==> config.mk <==
export PLATFORM = ihp-sg13g2
export DESIGN_NAME = sap1_ram_ctrl
export DESIGN_NICKNAME = d
export VERILOG_FILES = /design/src/rtl/sap1_ram_ctrl_pkg.sv /design/src/rtl/sap1_ram_ctrl_ram_load_ctr.sv /design/src/rtl/sap1_ram_ctrl.sv
export SDC_FILE = /design/constraint.sdc
export NUM_CORES = 1
export LEC_CHECK = 0
export BUFFER_PORTS_ARGS = -buffer_cell sg13g2_buf_2
export CORE_UTILIZATION = 45
export CTS_CLUSTER_SIZE = 4
export DETAILED_ROUTE_END_ITERATION = 7
export PLACE_DENSITY = 0.82
export SLEW_MARGIN = 10
export SYNTH_ARGS = -nofsm -noshare
export SYNTH_HDL_FRONTEND = slang
export SYNTH_SLANG_ARGS = --single-unit
==> constraint.sdc <==
create_clock -name clk -period 1.22 [get_ports clk]
set_input_delay 0.183 -clock clk [delete_from_list [all_inputs] [get_ports clk]]
set_output_delay 0.183 -clock clk [all_outputs]
set_load 0.02 [all_outputs]
==> src/rtl/sap1_ram_ctrl_pkg.sv <==
// ---------------------------------------------------------------------------
// sap1_ram_ctrl_pkg
//   Shared definitions for the SAP-1 RAM sequencer: default address/data
//   widths, the run/load mode encoding and the controller state encoding.
//
//   Contents
//     DEF_AW, DEF_DW     default address and data widths (RAM16x8)
//     MODE_LOAD/MODE_RUN values of the 'run' mode-select input
//     state_t            3-bit controller state encoding
//     isRunState()       true for the two CPU-facing states
// ---------------------------------------------------------------------------
package sap1_ram_ctrl_pkg;

    localparam int DEF_AW = 4;
    localparam int DEF_DW = 8;

    localparam logic MODE_LOAD = 1'b0;
    localparam logic MODE_RUN  = 1'b1;

    typedef enum logic [2:0] {
        ST_LOAD_IDLE = 3'd0,
        ST_LOAD_WR   = 3'd1,
        ST_DONE      = 3'd2,
        ST_RUN_IDLE  = 3'd3,
        ST_RUN_RD    = 3'd4
    } state_t;

    // The RUN states are the only ones from which a drop of 'run' sends the
    // controller back to loading, which also restarts the load pointer.
    function automatic logic isRunState(input state_t s);
        return (s == ST_RUN_IDLE) || (s == ST_RUN_RD);
    endfunction

endpackage : sap1_ram_ctrl_pkg

==> src/rtl/sap1_ram_ctrl_ram_load_ctr.sv <==
// ---------------------------------------------------------------------------
// ram_load_ctr
//   Load pointer for the SAP-1 RAM sequencer. Holds the address the next
//   loader byte will be written to and flags the last location.
//
//   Ports
//     clk    in   system clock, rising edge
//     i_clr  in   synchronous clear to address 0 (wins over i_inc)
//     i_inc  in   advance the pointer by one (wraps naturally at 2**AW)
//     o_ptr  out  current pointer value
//     o_tc   out  terminal count: pointer sits on the last RAM address
// ---------------------------------------------------------------------------
module ram_load_ctr #(
    parameter int AW = 4
) (
    input  logic          clk,
    input  logic          i_clr,
    input  logic          i_inc,
    output logic [AW-1:0] o_ptr,
    output logic          o_tc
);

    logic [AW-1:0] r_count;

    // Pointer register. Clear has priority so that a reset or a return to
    // LOAD mode always restarts the image at address 0.
    always_ff @(posedge clk) begin
        if (i_clr) begin
            r_count <= '0;
        end else if (i_inc) begin
            r_count <= r_count + 1'b1;
        end
    end

    assign o_ptr = r_count;
    assign o_tc  = (r_count == {AW{1'b1}});

endmodule : ram_load_ctr

==> src/rtl/sap1_ram_ctrl.sv <==
// ---------------------------------------------------------------------------
// sap1_ram_ctrl
//   Sequencer in front of the SAP-1 RAM16x8 and the only driver of its
//   write/prog/ce/a/d pins. In LOAD mode it streams loader bytes into
//   addresses 0..2**AW-1 (one byte per two cycles); in RUN mode it serves
//   single-byte CPU reads with a req/ack handshake (ack one cycle after req).
//
//   Ports
//     clk        in   system clock
//     clr        in   synchronous active-high reset
//     run        in   mode select (0 = LOAD, 1 = RUN)
//     ld_valid   in   loader byte valid
//     ld_data    in   loader byte
//     ld_ready   out  byte accepted this cycle (decoded, not registered)
//     ld_done    out  every location written since LOAD was entered
//     cpu_req    in   CPU read request (looked at only in RUN_IDLE)
//     cpu_addr   in   CPU read address (captured with the request)
//     cpu_ack    out  one-cycle pulse, cpu_data valid
//     cpu_data   out  read data, held until the next ack
//     ram_out    in   RAM read data
//     ram_write  out  RAM write strobe
//     ram_prog   out  RAM program-mode select
//     ram_ce     out  RAM read enable
//     ram_a      out  RAM address
//     ram_d      out  RAM write data
// ---------------------------------------------------------------------------
module sap1_ram_ctrl
    import sap1_ram_ctrl_pkg::*;
#(
    parameter int AW = DEF_AW,
    parameter int DW = DEF_DW
) (
    input  logic          clk,
    input  logic          clr,
    input  logic          run,
    input  logic          ld_valid,
    input  logic [DW-1:0] ld_data,
    output logic          ld_ready,
    output logic          ld_done,
    input  logic          cpu_req,
    input  logic [AW-1:0] cpu_addr,
    output logic          cpu_ack,
    output logic [DW-1:0] cpu_data,
    input  logic [DW-1:0] ram_out,
    output logic          ram_write,
    output logic          ram_prog,
    output logic          ram_ce,
    output logic [AW-1:0] ram_a,
    output logic [DW-1:0] ram_d
);

    state_t        r_state;
    logic          r_ldDone;
    logic          r_cpuAck;
    logic [DW-1:0] r_cpuData;
    logic          r_ramWrite;
    logic          r_ramProg;
    logic          r_ramCe;
    logic [AW-1:0] r_ramA;
    logic [DW-1:0] r_ramD;

    logic [AW-1:0] w_ptr;
    logic          w_ptrTc;
    logic          w_ptrClr;
    logic          w_ptrInc;
    logic          w_ldReady;
    logic          w_accept;

    // Handshake and pointer control decoded from the current state.
    // ld_ready is masked by clr so it stays low for the whole reset and
    // first rises on the cycle after clr is released. The pointer advances
    // once per completed write and restarts on reset or whenever a RUN
    // state hands control back to loading.
    always_comb begin
        w_ldReady = (r_state == ST_LOAD_IDLE) && (run == MODE_LOAD) && !clr;
        w_accept  = w_ldReady && ld_valid;
        w_ptrInc  = (r_state == ST_LOAD_WR) && !clr;
        w_ptrClr  = clr || (isRunState(r_state) && (run == MODE_LOAD));
    end

    ram_load_ctr #(
        .AW (AW)
    ) u_loadCtr (
        .clk   (clk),
        .i_clr (w_ptrClr),
        .i_inc (w_ptrInc),
        .o_ptr (w_ptr),
        .o_tc  (w_ptrTc)
    );

    // Controller FSM with all RAM and CPU outputs registered here.
    // The write pulse is issued on entry to LOAD_WR and removed on its exit,
    // so it lasts exactly one cycle; prog is pulsed alongside it, which keeps
    // prog low in every RUN state and lets the RAM drive ram_out during reads.
    // A read is launched from RUN_IDLE (address captured, ce raised) and
    // completed from RUN_RD, where ram_out is captured and ack pulses. A read
    // in flight is always finished even if run drops, and only then does the
    // controller return to LOAD_IDLE with ld_done cleared.
    always_ff @(posedge clk) begin
        if (clr) begin
            r_state    <= ST_LOAD_IDLE;
            r_ldDone   <= 1'b0;
            r_cpuAck   <= 1'b0;
            r_cpuData  <= '0;
            r_ramWrite <= 1'b0;
            r_ramProg  <= 1'b0;
            r_ramCe    <= 1'b0;
            r_ramA     <= '0;
            r_ramD     <= '0;
        end else begin
            r_cpuAck <= 1'b0;
            case (r_state)
                ST_LOAD_IDLE: begin
                    if (run == MODE_RUN) begin
                        r_state <= ST_RUN_IDLE;
                    end else if (w_accept) begin
                        r_ramD     <= ld_data;
                        r_ramA     <= w_ptr;
                        r_ramProg  <= 1'b1;
                        r_ramWrite <= 1'b1;
                        r_state    <= ST_LOAD_WR;
                    end
                end

                ST_LOAD_WR: begin
                    r_ramWrite <= 1'b0;
                    r_ramProg  <= 1'b0;
                    if (w_ptrTc) begin
                        r_ldDone <= 1'b1;
                        r_state  <= ST_DONE;
                    end else if (run == MODE_RUN) begin
                        r_state <= ST_RUN_IDLE;
                    end else begin
                        r_state <= ST_LOAD_IDLE;
                    end
                end

                ST_DONE: begin
                    if (run == MODE_RUN) begin
                        r_state <= ST_RUN_IDLE;
                    end
                end

                ST_RUN_IDLE: begin
                    r_ramWrite <= 1'b0;
                    r_ramProg  <= 1'b0;
                    if (run == MODE_LOAD) begin
                        r_ldDone <= 1'b0;
                        r_state  <= ST_LOAD_IDLE;
                    end else if (cpu_req) begin
                        r_ramA  <= cpu_addr;
                        r_ramCe <= 1'b1;
                        r_state <= ST_RUN_RD;
                    end
                end

                ST_RUN_RD: begin
                    r_cpuData <= ram_out;
                    r_cpuAck  <= 1'b1;
                    r_ramCe   <= 1'b0;
                    if (run == MODE_LOAD) begin
                        r_ldDone <= 1'b0;
                        r_state  <= ST_LOAD_IDLE;
                    end else begin
                        r_state <= ST_RUN_IDLE;
                    end
                end

                default: begin
                    r_state    <= ST_LOAD_IDLE;
                    r_ramWrite <= 1'b0;
                    r_ramProg  <= 1'b0;
                    r_ramCe    <= 1'b0;
                end
            endcase
        end
    end

    assign ld_ready  = w_ldReady;
    assign ld_done   = r_ldDone;
    assign cpu_ack   = r_cpuAck;
    assign cpu_data  = r_cpuData;
    assign ram_write = r_ramWrite;
    assign ram_prog  = r_ramProg;
    assign ram_ce    = r_ramCe;
    assign ram_a     = r_ramA;
    assign ram_d     = r_ramD;

endmodule : sap1_ram_ctrl

==> results of run 1 <==
-- flip-flops by register name (all words and copies together) (netlist names) --
register,count
cpu_data,8
ram_a,4
ld_done,1
ram_ce,1
cpu_ack,1
ram_prog,1
ram_d,8
u_loadCtr.o_ptr,4
r_state,3
-- cell families after synthesis --
kind of cell | Yosys count
DFF | 31
buffers and inverters | 13
and+or+nand+nor | 77
AOI/OAI and AO/OA | 32
muxes | 4
other | 1
xor gates and xnor gates | 4
-- critical path: stages (launching register included) --
cell and delay, ps:
dfrbpq_2 210, nor4_2 160, buf_1 120, buf_1 80, and2_2 130, buf_2 130, nand2_1 80, a21oi_1 80
-- per-stage QoR --
| stage | setup slack (ps) | hold WS [ps] |
|---|---|---|
| after global routing | 2.897 | 105.4 |
| after floorplan | 313.0 | 288.8 |
| after detailed placement | 159.8 | 289.8 |
| after global placement | 220.8 | 285.2 |
| final | 103.0 | 119.9 |
| after CTS | 6.240 | 111.4 |
-- power by group --
part           switching (uW)  total [uW]  internal [uW]
Clock                     234         505            271
Combinational             111         199           88.3
Sequential               19.8        1440           1420
Total                     365        2140           1780
-- cell usage in the layout, fill, tap and decap left out, types with 3 or more instances in the layout --
cell       n
mux2_1     3
buf_1     14
nor2b_1    4
inv_1      6
a21oi_1   21
a21oi_2    3
nand2_1   37
dfrbpq_1  29
nor3_1    10
xor2_1     3
buf_2     51
o21ai_1    4
nor2_1     5
and2_1     5
buf_4      9
tiehi     31
-- final cells by class --
type                    count  area share (%)
flip-flops and latches     31           42.25
clock inverters             1          0.1511
repair buffers             65           15.66
tie cells                  31           6.244
multi-input cells         117           31.32
inverters                   5          0.7553
clock buffers               9           3.625
-- final timing paths --
path	end	slack [ps]
max reg2reg	ram_d[5]$_SDFFE_PP0P_	100
max	ram_d[5]$_SDFFE_PP0P_	100
min	r_state[2]$_SDFFE_PP0P_	120
min reg2reg	ram_d[6]$_SDFFE_PP0P_	300
-- timing repair --
item | in CTS | in global routing
pin swaps | 1 | 1
setup endpoints to repair | 1 | 1
setup buffers | 0 | 3
gates resized for setup | 0 | 2
-- metal layers --
layer   track usage, %  vias up
Metal3           9.192       20
Metal4               0        0
Metal2           16.35      544
Metal5               0        -
Metal1               -      734
==> impl_metrics.yaml, run 1 <==
worst_setup_path:
  critPathLaunch: "r_state[2]$_SDFFE_PP0P_"
  worstSetupPathType: "reg -> reg"
  reg2regPathDepth: 7
  path_max_fanout: 8
  cp-start-kind: "flip-flop"
  timing.rr.start: "r_state[2]$_SDFFE_PP0P_"
  crit_arrival_ps: 1200
  required_ps: 1310
  end_kind: "flip-flop"
finish:
  area_growth_pct: 28.96
  multi_input_area_sq_mm: 0.001129
  final_cells: 259
  ff_latch_area_sq_mm: 0.001522
  fin_util_pct: 60.92
  layout-drive-gt1-share_pct: 28.96
  stdcell_area_sq_mm: 0.003603
  nets: 285
  num-fill-cells: 321
  n_antenna_cell: 0
synthesis:
  yosys.area_share.simple_pct: 24.09
  synthTopCellsByCount: "nand2_1, dfrbpq_1, a21oi_1, nor3_1"
  synth_area_leaders: "dfrbpq_1, nand2_1, a21oi_1"
  synth_xor_area_share_pct: 2.078
  synth.area.mux_share_pct: 2.662
  ys_seq_elements: 31
  seq_area_frac_synth_pct: 54.35
  synth_comb_area_leader: "simple AND/OR/NAND/NOR gates"
  synthesis.area_sq_mm: 0.002794
  syn_area_per_cell_sq_um: 17.25
  yosysUniqueCellTypes: 32
  synth_compound_area_share_pct: 11.56
  yosys_warnings: 1
  synth_top_area_cell: "dfrbpq_1"
  synthCells: 162
  synth_flop_cell: "dfrbpq_1"
  netlist.area_leader.share_pct: 54.35
  synthMostInstantiatedCell: "nand2_1"
sta:
  min_period_ps: 1117
  finalCritPeriodShare_pct: 91.56
  tns_ps: 0
  rsz0062_at_grt: "no"
  fin_worst_skew_ps: 3.607
  worst_pin_slew_ps: 207.0
  clock.fmax_ghz: 0.8952
  finalHoldViolCount: 0
  drv_slew: 0
  timing.max_slew.rel_slack_pct: 91.74
  setup_viol: 0
  drv_fanout: 0
clock_tree:
  ctsHtreeMaxLevel: 3
  ctsRootBufferMaster: "buf_4"
  clk_latency_ps: 220
  clk_pin_slew_worst_paths_ps: 40
  clkSinkCount: 31
  cts-buffers-inserted: 9
  cts_hold_buf: 0
  cts_buffer_depth: 2
  cts_tree: "done"
worst_hold_path:
  worstHoldStart: "clr"
  worstHoldPathCells: 2
  hp-class: "in -> reg"
power:
  power_per_cell_area_mw_per_mm2: 594.8
  irDropWorstVdd_mv: 13.98
  power.leakage_uw: 0.1604
  finalPower_uw: 2143
route:
  routed_wirelength_mm: 5.457
  drt.antenna.violating_nets: 0
  metal4WireLength_microns: 120
  num_vias: 1298
  top_layer: "Metal4"
  first_iter_violations: 89
  drc_errors: 0
  avgViaCountPerCell: 5.012
  wl_metal3_mm: 2.249
  wire_per_inst_microns: 21.07
  first_pass_iters: 4
  drt-metal2-wl_mm: 3.086
floorplanning:
  initial_core_util_pct: 47.24
  die_w_microns: 113.8
  num_rows: 20
  ios: 51
  tap_cells: 0
  dieArea_sq_mm: 0.01295
  die_h_microns: 113.8
  core_area_sq_mm: 0.005915
global_routing:
  grt_pass1_wl_mm: 8.424
  grt_overflow: 0
  antenna_found_initial: 0
  grt_max_degree: 9
  grt_pass1_vias: 1357
  grt_usage_pct: 6.172
placed_design:
  place_area_sq_mm: 0.003442
  dp_cells: 246
  dp_hpwl_mm: 4.352
  place_congestion: 0.4867
  port_buffers: 50
flow_run:
  drv_cap: 0
outcome:
  status: "completed"
Power figures use the tool's default switching activity.
==> run 2, diff against run 1 <==
Settings changed: CTS_BUF_LIST set to sg13g2_buf_8.
==> run 2 against run 1 <==
Via count rose by 0.23%. Critical path depth shrank 3. Clock power increased by 64%. Die area is the same. Sequential share of layout area is 0.91 points lower. Cell area is 2.0% higher. Routed wire length increased by 0.86%. Global-route usage increased by 0.065 points. Maximum frequency is 0.26% lower. Flip-flop and latch count unchanged.
==> impl_metrics.yaml, run 2 (synthesis results as in run 1) <==
worst_hold_path:
  worstHoldPathCells: 2
  whs_endpoint: "r_state[2]$_SDFFE_PP0P_"
  worstHoldStart: "clr"
  hp-class: "in -> reg"
route:
  avgViaCountPerCell: 5.043
  drt.antenna.violating_nets: 0
  wire_per_inst_microns: 21.33
  first_pass_iters: 4
  num_vias: 1301
  routed_wirelength_mm: 5.504
  drc_errors: 0
  first_iter_violations: 109
floorplanning:
  die_w_microns: 113.8
  initial_core_util_pct: 47.24
  tap_cells: 0
  num_rows: 20
  ios: 51
  dieArea_sq_mm: 0.01295
  core_area_sq_mm: 0.005915
  die_h_microns: 113.8
finish:
  final_cell_mix: "buf_2, nand2_1, dfrbpq_1, tiehi, a21oi_1"
  num-fill-cells: 317
  n_antenna_cell: 0
  multi_input_area_sq_mm: 0.001129
  ff_latch_area_sq_mm: 0.001519
  nets: 284
  mostFrequentLayoutCell: "buf_2"
  area_growth_pct: 31.49
  layout-drive-gt1-share_pct: 28.29
clock_tree:
  cts-resized-gates: 0
  cts-buffers-inserted: 9
  clk_latency_ps: 170
  clkSinkCount: 31
  ctsRootBufferMaster: "buf_8"
  cts_buffer_depth: 2
  cts_tree: "done"
  clk_pin_slew_worst_paths_ps: 30
  ctsHtreeMaxLevel: 3
outcome:
  status: "completed"
sta:
  drv_fanout: 0
  hold_ws_ps: 175.0
  setup_viol: 0
  drv_slew: 0
  clock.fmax_ghz: 0.8929
  rsz0062_at_grt: "no"
  fin_worst_skew_ps: 2.325
  finalHoldViolCount: 0
  min_period_ps: 1120
  worst_pin_slew_ps: 220.2
  timing.max_slew.rel_slack_pct: 91.22
  tns_ps: 0
  finalCritPeriodShare_pct: 91.80
power:
  irDropWorstVdd_mv: 10.48
  finalPower_uw: 2464
  power_per_cell_area_mw_per_mm2: 670.7
  power.leakage_uw: 0.1590
worst_setup_path:
  path_delay_family: "simple AND/OR/NAND/NOR gates"
  cp_slowest_cell: "dfrbpq_1"
  required_ps: 1040
  timing.rr.start: "r_state[2]$_SDFFE_PP0P_"
  worstSetupPathType: "reg -> out"
  r2r_slack_ps: 150
  cp_cell_sequence: "nor4_2 > buf_1 > nor2b_1 > buf_2"
  crit_arrival_ps: 940
  cp-start-kind: "flip-flop"
  crit_path_max_incr_delay_ps: 230
  cp.buffers_inverters: 2
  reg2regPathDepth: 6
  end_kind: "output pin"
  path_max_fanout: 7
  reg2reg_to: "ram_d[5]$_SDFFE_PP0P_"
placed_design:
  port_buffers: 50
  place_congestion: 0.4867
  dp_hpwl_mm: 4.352
global_routing:
  grt_max_degree: 9
  grt_pass1_wl_mm: 8.517
  antenna_found_initial: 0
  grt_usage_pct: 6.237
  grt_pass1_vias: 1347
  grt_overflow: 0
flow_run:
  drv_cap: 0
run 2: cell types whose count changed in the layout (fill, tap and decap cells not counted):
cell	change
buf_4	-9
buf_8	+9
dfrbpq_1	+2
dfrbpq_2	-2
buf_1	-1
run 2: worst register-to-register path: stages (launching register included):
cell      delay (ps)
dfrbpq_1         230
nor4_2           190
buf_1            110
and2_2           120
buf_2            130
nand2_1           80
a21oi_1           80
run 2: cell type report:
| type | count | area share, % |
|---|---|---|
| clock buffers | 9 | 5.778 |
| clock inverters | 1 | 0.1481 |
| inverters | 5 | 0.7407 |
| multi-input cells | 117 | 30.72 |
| flip-flops and latches | 31 | 41.33 |
| tie cells | 31 | 6.123 |
| repair buffers | 64 | 15.16 |
run 2: worst max-delay path by stage:
stage                            endpoint  depth (start not counted)                    start
floorplan           ram_a[2]$_SDFFE_PP0P_                          5  r_state[0]$_SDFFE_PP0P_
global placement     ld_done$_SDFFE_PP0P_                          5  r_state[2]$_SDFFE_PP0P_
detailed placement  ram_d[5]$_SDFFE_PP0P_                          5  r_state[0]$_SDFFE_PP0P_
CTS                              ld_ready                          4  r_state[0]$_SDFFE_PP0P_
global route                     ld_ready                          4  r_state[2]$_SDFFE_PP0P_
finish                           ld_ready                          4  r_state[2]$_SDFFE_PP0P_
run 2: power breakdown:
part	internal, uW	switching (uW)
registers	1420	19.9
clock network	542	284
logic	86.9	111
run 2: per-stage QoR:
stage          area [sq um]  setup WS [ps]  cells  util [%]
2_1_floorplan          3012          313.0    192         -
5_1_grt                3674          8.070    258     62.12
4_1_cts                3660          48.11    256     61.87
3_3_place_gp           3442          220.8    246     58.19
3_5_place_dp           3442          159.8    246     58.19
6_report               3674          99.99    258     62.12
run 2: repair_timing:
action | 4_1_cts | 5_1_grt
hold buffers | 0 | 0
setup endpoints to repair | 0 | 1
setup buffers | 0 | 2
run 2: metal layers:
layer,routed length [microns],GRT usage [%]
Metal2,3209,16.84
Metal3,2238,9.049
Metal4,56,0
Metal5,0,0
==> run 3, diff against run 2 <==
Clock period 1.22 ns to 1.3 ns, I/O delays scaled along.
==> run 3 against run 2 <==
Clock skew is essentially flat. Utilization is 0.37 points lower. Total power is 6.4% lower. Clock-buffer cell count unchanged. Via count fell by 0.15%. Flip-flop and latch count unchanged. Hold slack improved by 7.4 ps. Register-to-register slack better by 30 ps. Sequential share of layout area up 0.25 points.
==> impl_metrics.yaml, run 3 (synthesis results as in run 1) <==
outcome:
  status: "completed"
route:
  first_iter_violations: 79
  first_pass_iters: 4
  drt-metal2-wl_mm: 2.957
  drt.antenna.violating_nets: 0
  num_vias: 1299
  metal4WireLength_microns: 63
  avgViaCountPerCell: 5.094
  wire_per_inst_microns: 20.36
  drc_errors: 0
  wl_metal3_mm: 2.172
  routed_wirelength_mm: 5.193
sta:
  timing.max_slew.rel_slack_pct: 91.28
  hold_ws_ps: 182.5
  tns_ps: 0
  clock.fmax_ghz: 0.8916
  min_period_ps: 1122
  finalCritPeriodShare_pct: 86.28
  drv_slew: 0
  drv_fanout: 0
  finalHoldViolCount: 0
  worst_pin_slew_ps: 218.7
  rsz0062_at_grt: "no"
  setup_viol: 0
  fin_worst_skew_ps: 2.153
worst_hold_path:
  worstHoldPathCells: 2
  hp-class: "in -> reg"
  worstHoldStart: "clr"
  whs_endpoint: "r_state[2]$_SDFFE_PP0P_"
worst_setup_path:
  reg2regPathDepth: 5
  worstSetupPathType: "reg -> reg"
  required_ps: 1340
  path_max_fanout: 8
  r2r_slack_ps: 180
  timing.rr.start: "r_state[2]$_SDFFE_PP0P_"
  end_kind: "flip-flop"
  path_delay_family: "simple AND/OR/NAND/NOR gates"
  cp_slowest_cell: "nor4_2"
  reg2reg_to: "ram_d[6]$_SDFFE_PP0P_"
  crit_arrival_ps: 1160
  cp.buffers_inverters: 1
  cp_cell_sequence: "nor4_2 > and2_2 > buf_1 > nand2_1 > a21oi_1"
  cp-start-kind: "flip-flop"
  crit_path_max_incr_delay_ps: 240
finish:
  layout-drive-gt1-share_pct: 28.63
  nets: 281
  area_growth_pct: 30.71
  final_cell_mix: "buf_2, nand2_1, dfrbpq_1, tiehi, a21oi_1"
  mostFrequentLayoutCell: "buf_2"
  n_antenna_cell: 0
clock_tree:
  clk_pin_slew_worst_paths_ps: 30
  ctsRootBufferMaster: "buf_8"
  cts_buffer_depth: 2
  cts_setup_buffers: 0
  cts-resized-gates: 0
  clkSinkCount: 31
  cts-buffers-inserted: 9
  cts_hold_buf: 0
  clk_latency_ps: 170
  cts_tree: "done"
  ctsHtreeMaxLevel: 3
global_routing:
  grt_pass1_wl_mm: 8.085
  grt_usage_pct: 5.895
  antenna_found_initial: 0
  grt_pass1_vias: 1385
  grt_overflow: 0
  grt_max_degree: 9
floorplanning:
  initial_core_util_pct: 47.24
  ios: 51
  dieArea_sq_mm: 0.01295
  core_area_sq_mm: 0.005915
  num_rows: 20
  die_h_microns: 113.8
  die_w_microns: 113.8
  tap_cells: 0
placed_design:
  dp_hpwl_mm: 4.248
  port_buffers: 50
  place_congestion: 0.4863
power:
  power.leakage_uw: 0.1591
  irDropWorstVdd_mv: 11.42
  power_per_cell_area_mw_per_mm2: 631.2
flow_run:
  drv_cap: 0
[run 3: cell types whose count changed in the layout (fill, tap and decap cells not counted)]
cell   delta
buf_1     -3
[run 3: worst max path at each step]
stage	from	to	slack [ps]	cells after the start
finish	r_state[2]$_SDFFE_PP0P_	ram_d[6]$_SDFFE_PP0P_	180	5
global route	r_state[2]$_SDFFE_PP0P_	ram_d[2]$_SDFFE_PP0P_	80	5
CTS	r_state[2]$_SDFFE_PP0P_	ram_d[4]$_SDFFE_PP0P_	170	5
detailed placement	run	ram_d[4]$_SDFFE_PP0P_	180	6
global placement	run	ram_d[1]$_SDFFE_PP0P_	220	6
floorplan	r_state[0]$_SDFFE_PP0P_	ram_a[2]$_SDFFE_PP0P_	390	5
[run 3: layout make-up]
type | instances | area (sq um)
tie | 31 | 225.0
clock inverter | 1 | 5.443
fill | 327 | 2263
timing repair buffer | 61 | 535.2
multi-input combinational | 117 | 1129
clock buffer | 9 | 212.3
inverter | 5 | 27.22
sequential | 31 | 1519
[run 3: where the power goes]
part / switching [uW] / internal, uW
Sequential: 15.7 / 1330
Clock: 265 / 508
Combinational: 104 / 79.3
Total: 384 / 1920
[run 3: per-layer routing]
layer	vias up	share of wire [%]	track usage [%]
Metal1	728	-	-
Metal2	560	57	15.68
Metal3	11	42	8.735
Metal4	0	1.2	0
Metal5	-	0	0
[run 3: per-stage QoR]
step	cell area [sq um]	worst slack, ps	std cells	total power [uW]	util, %
after global routing	3652	82.33	255	2386	61.75
after global placement	3435	219.1	245	1541	58.07
after detailed placement	3435	175.6	245	1542	58.07
final	3652	178.4	255	2305	61.75
after floorplan	3012	393.0	192	1477	-
after CTS	3652	173.1	255	2320	61.75
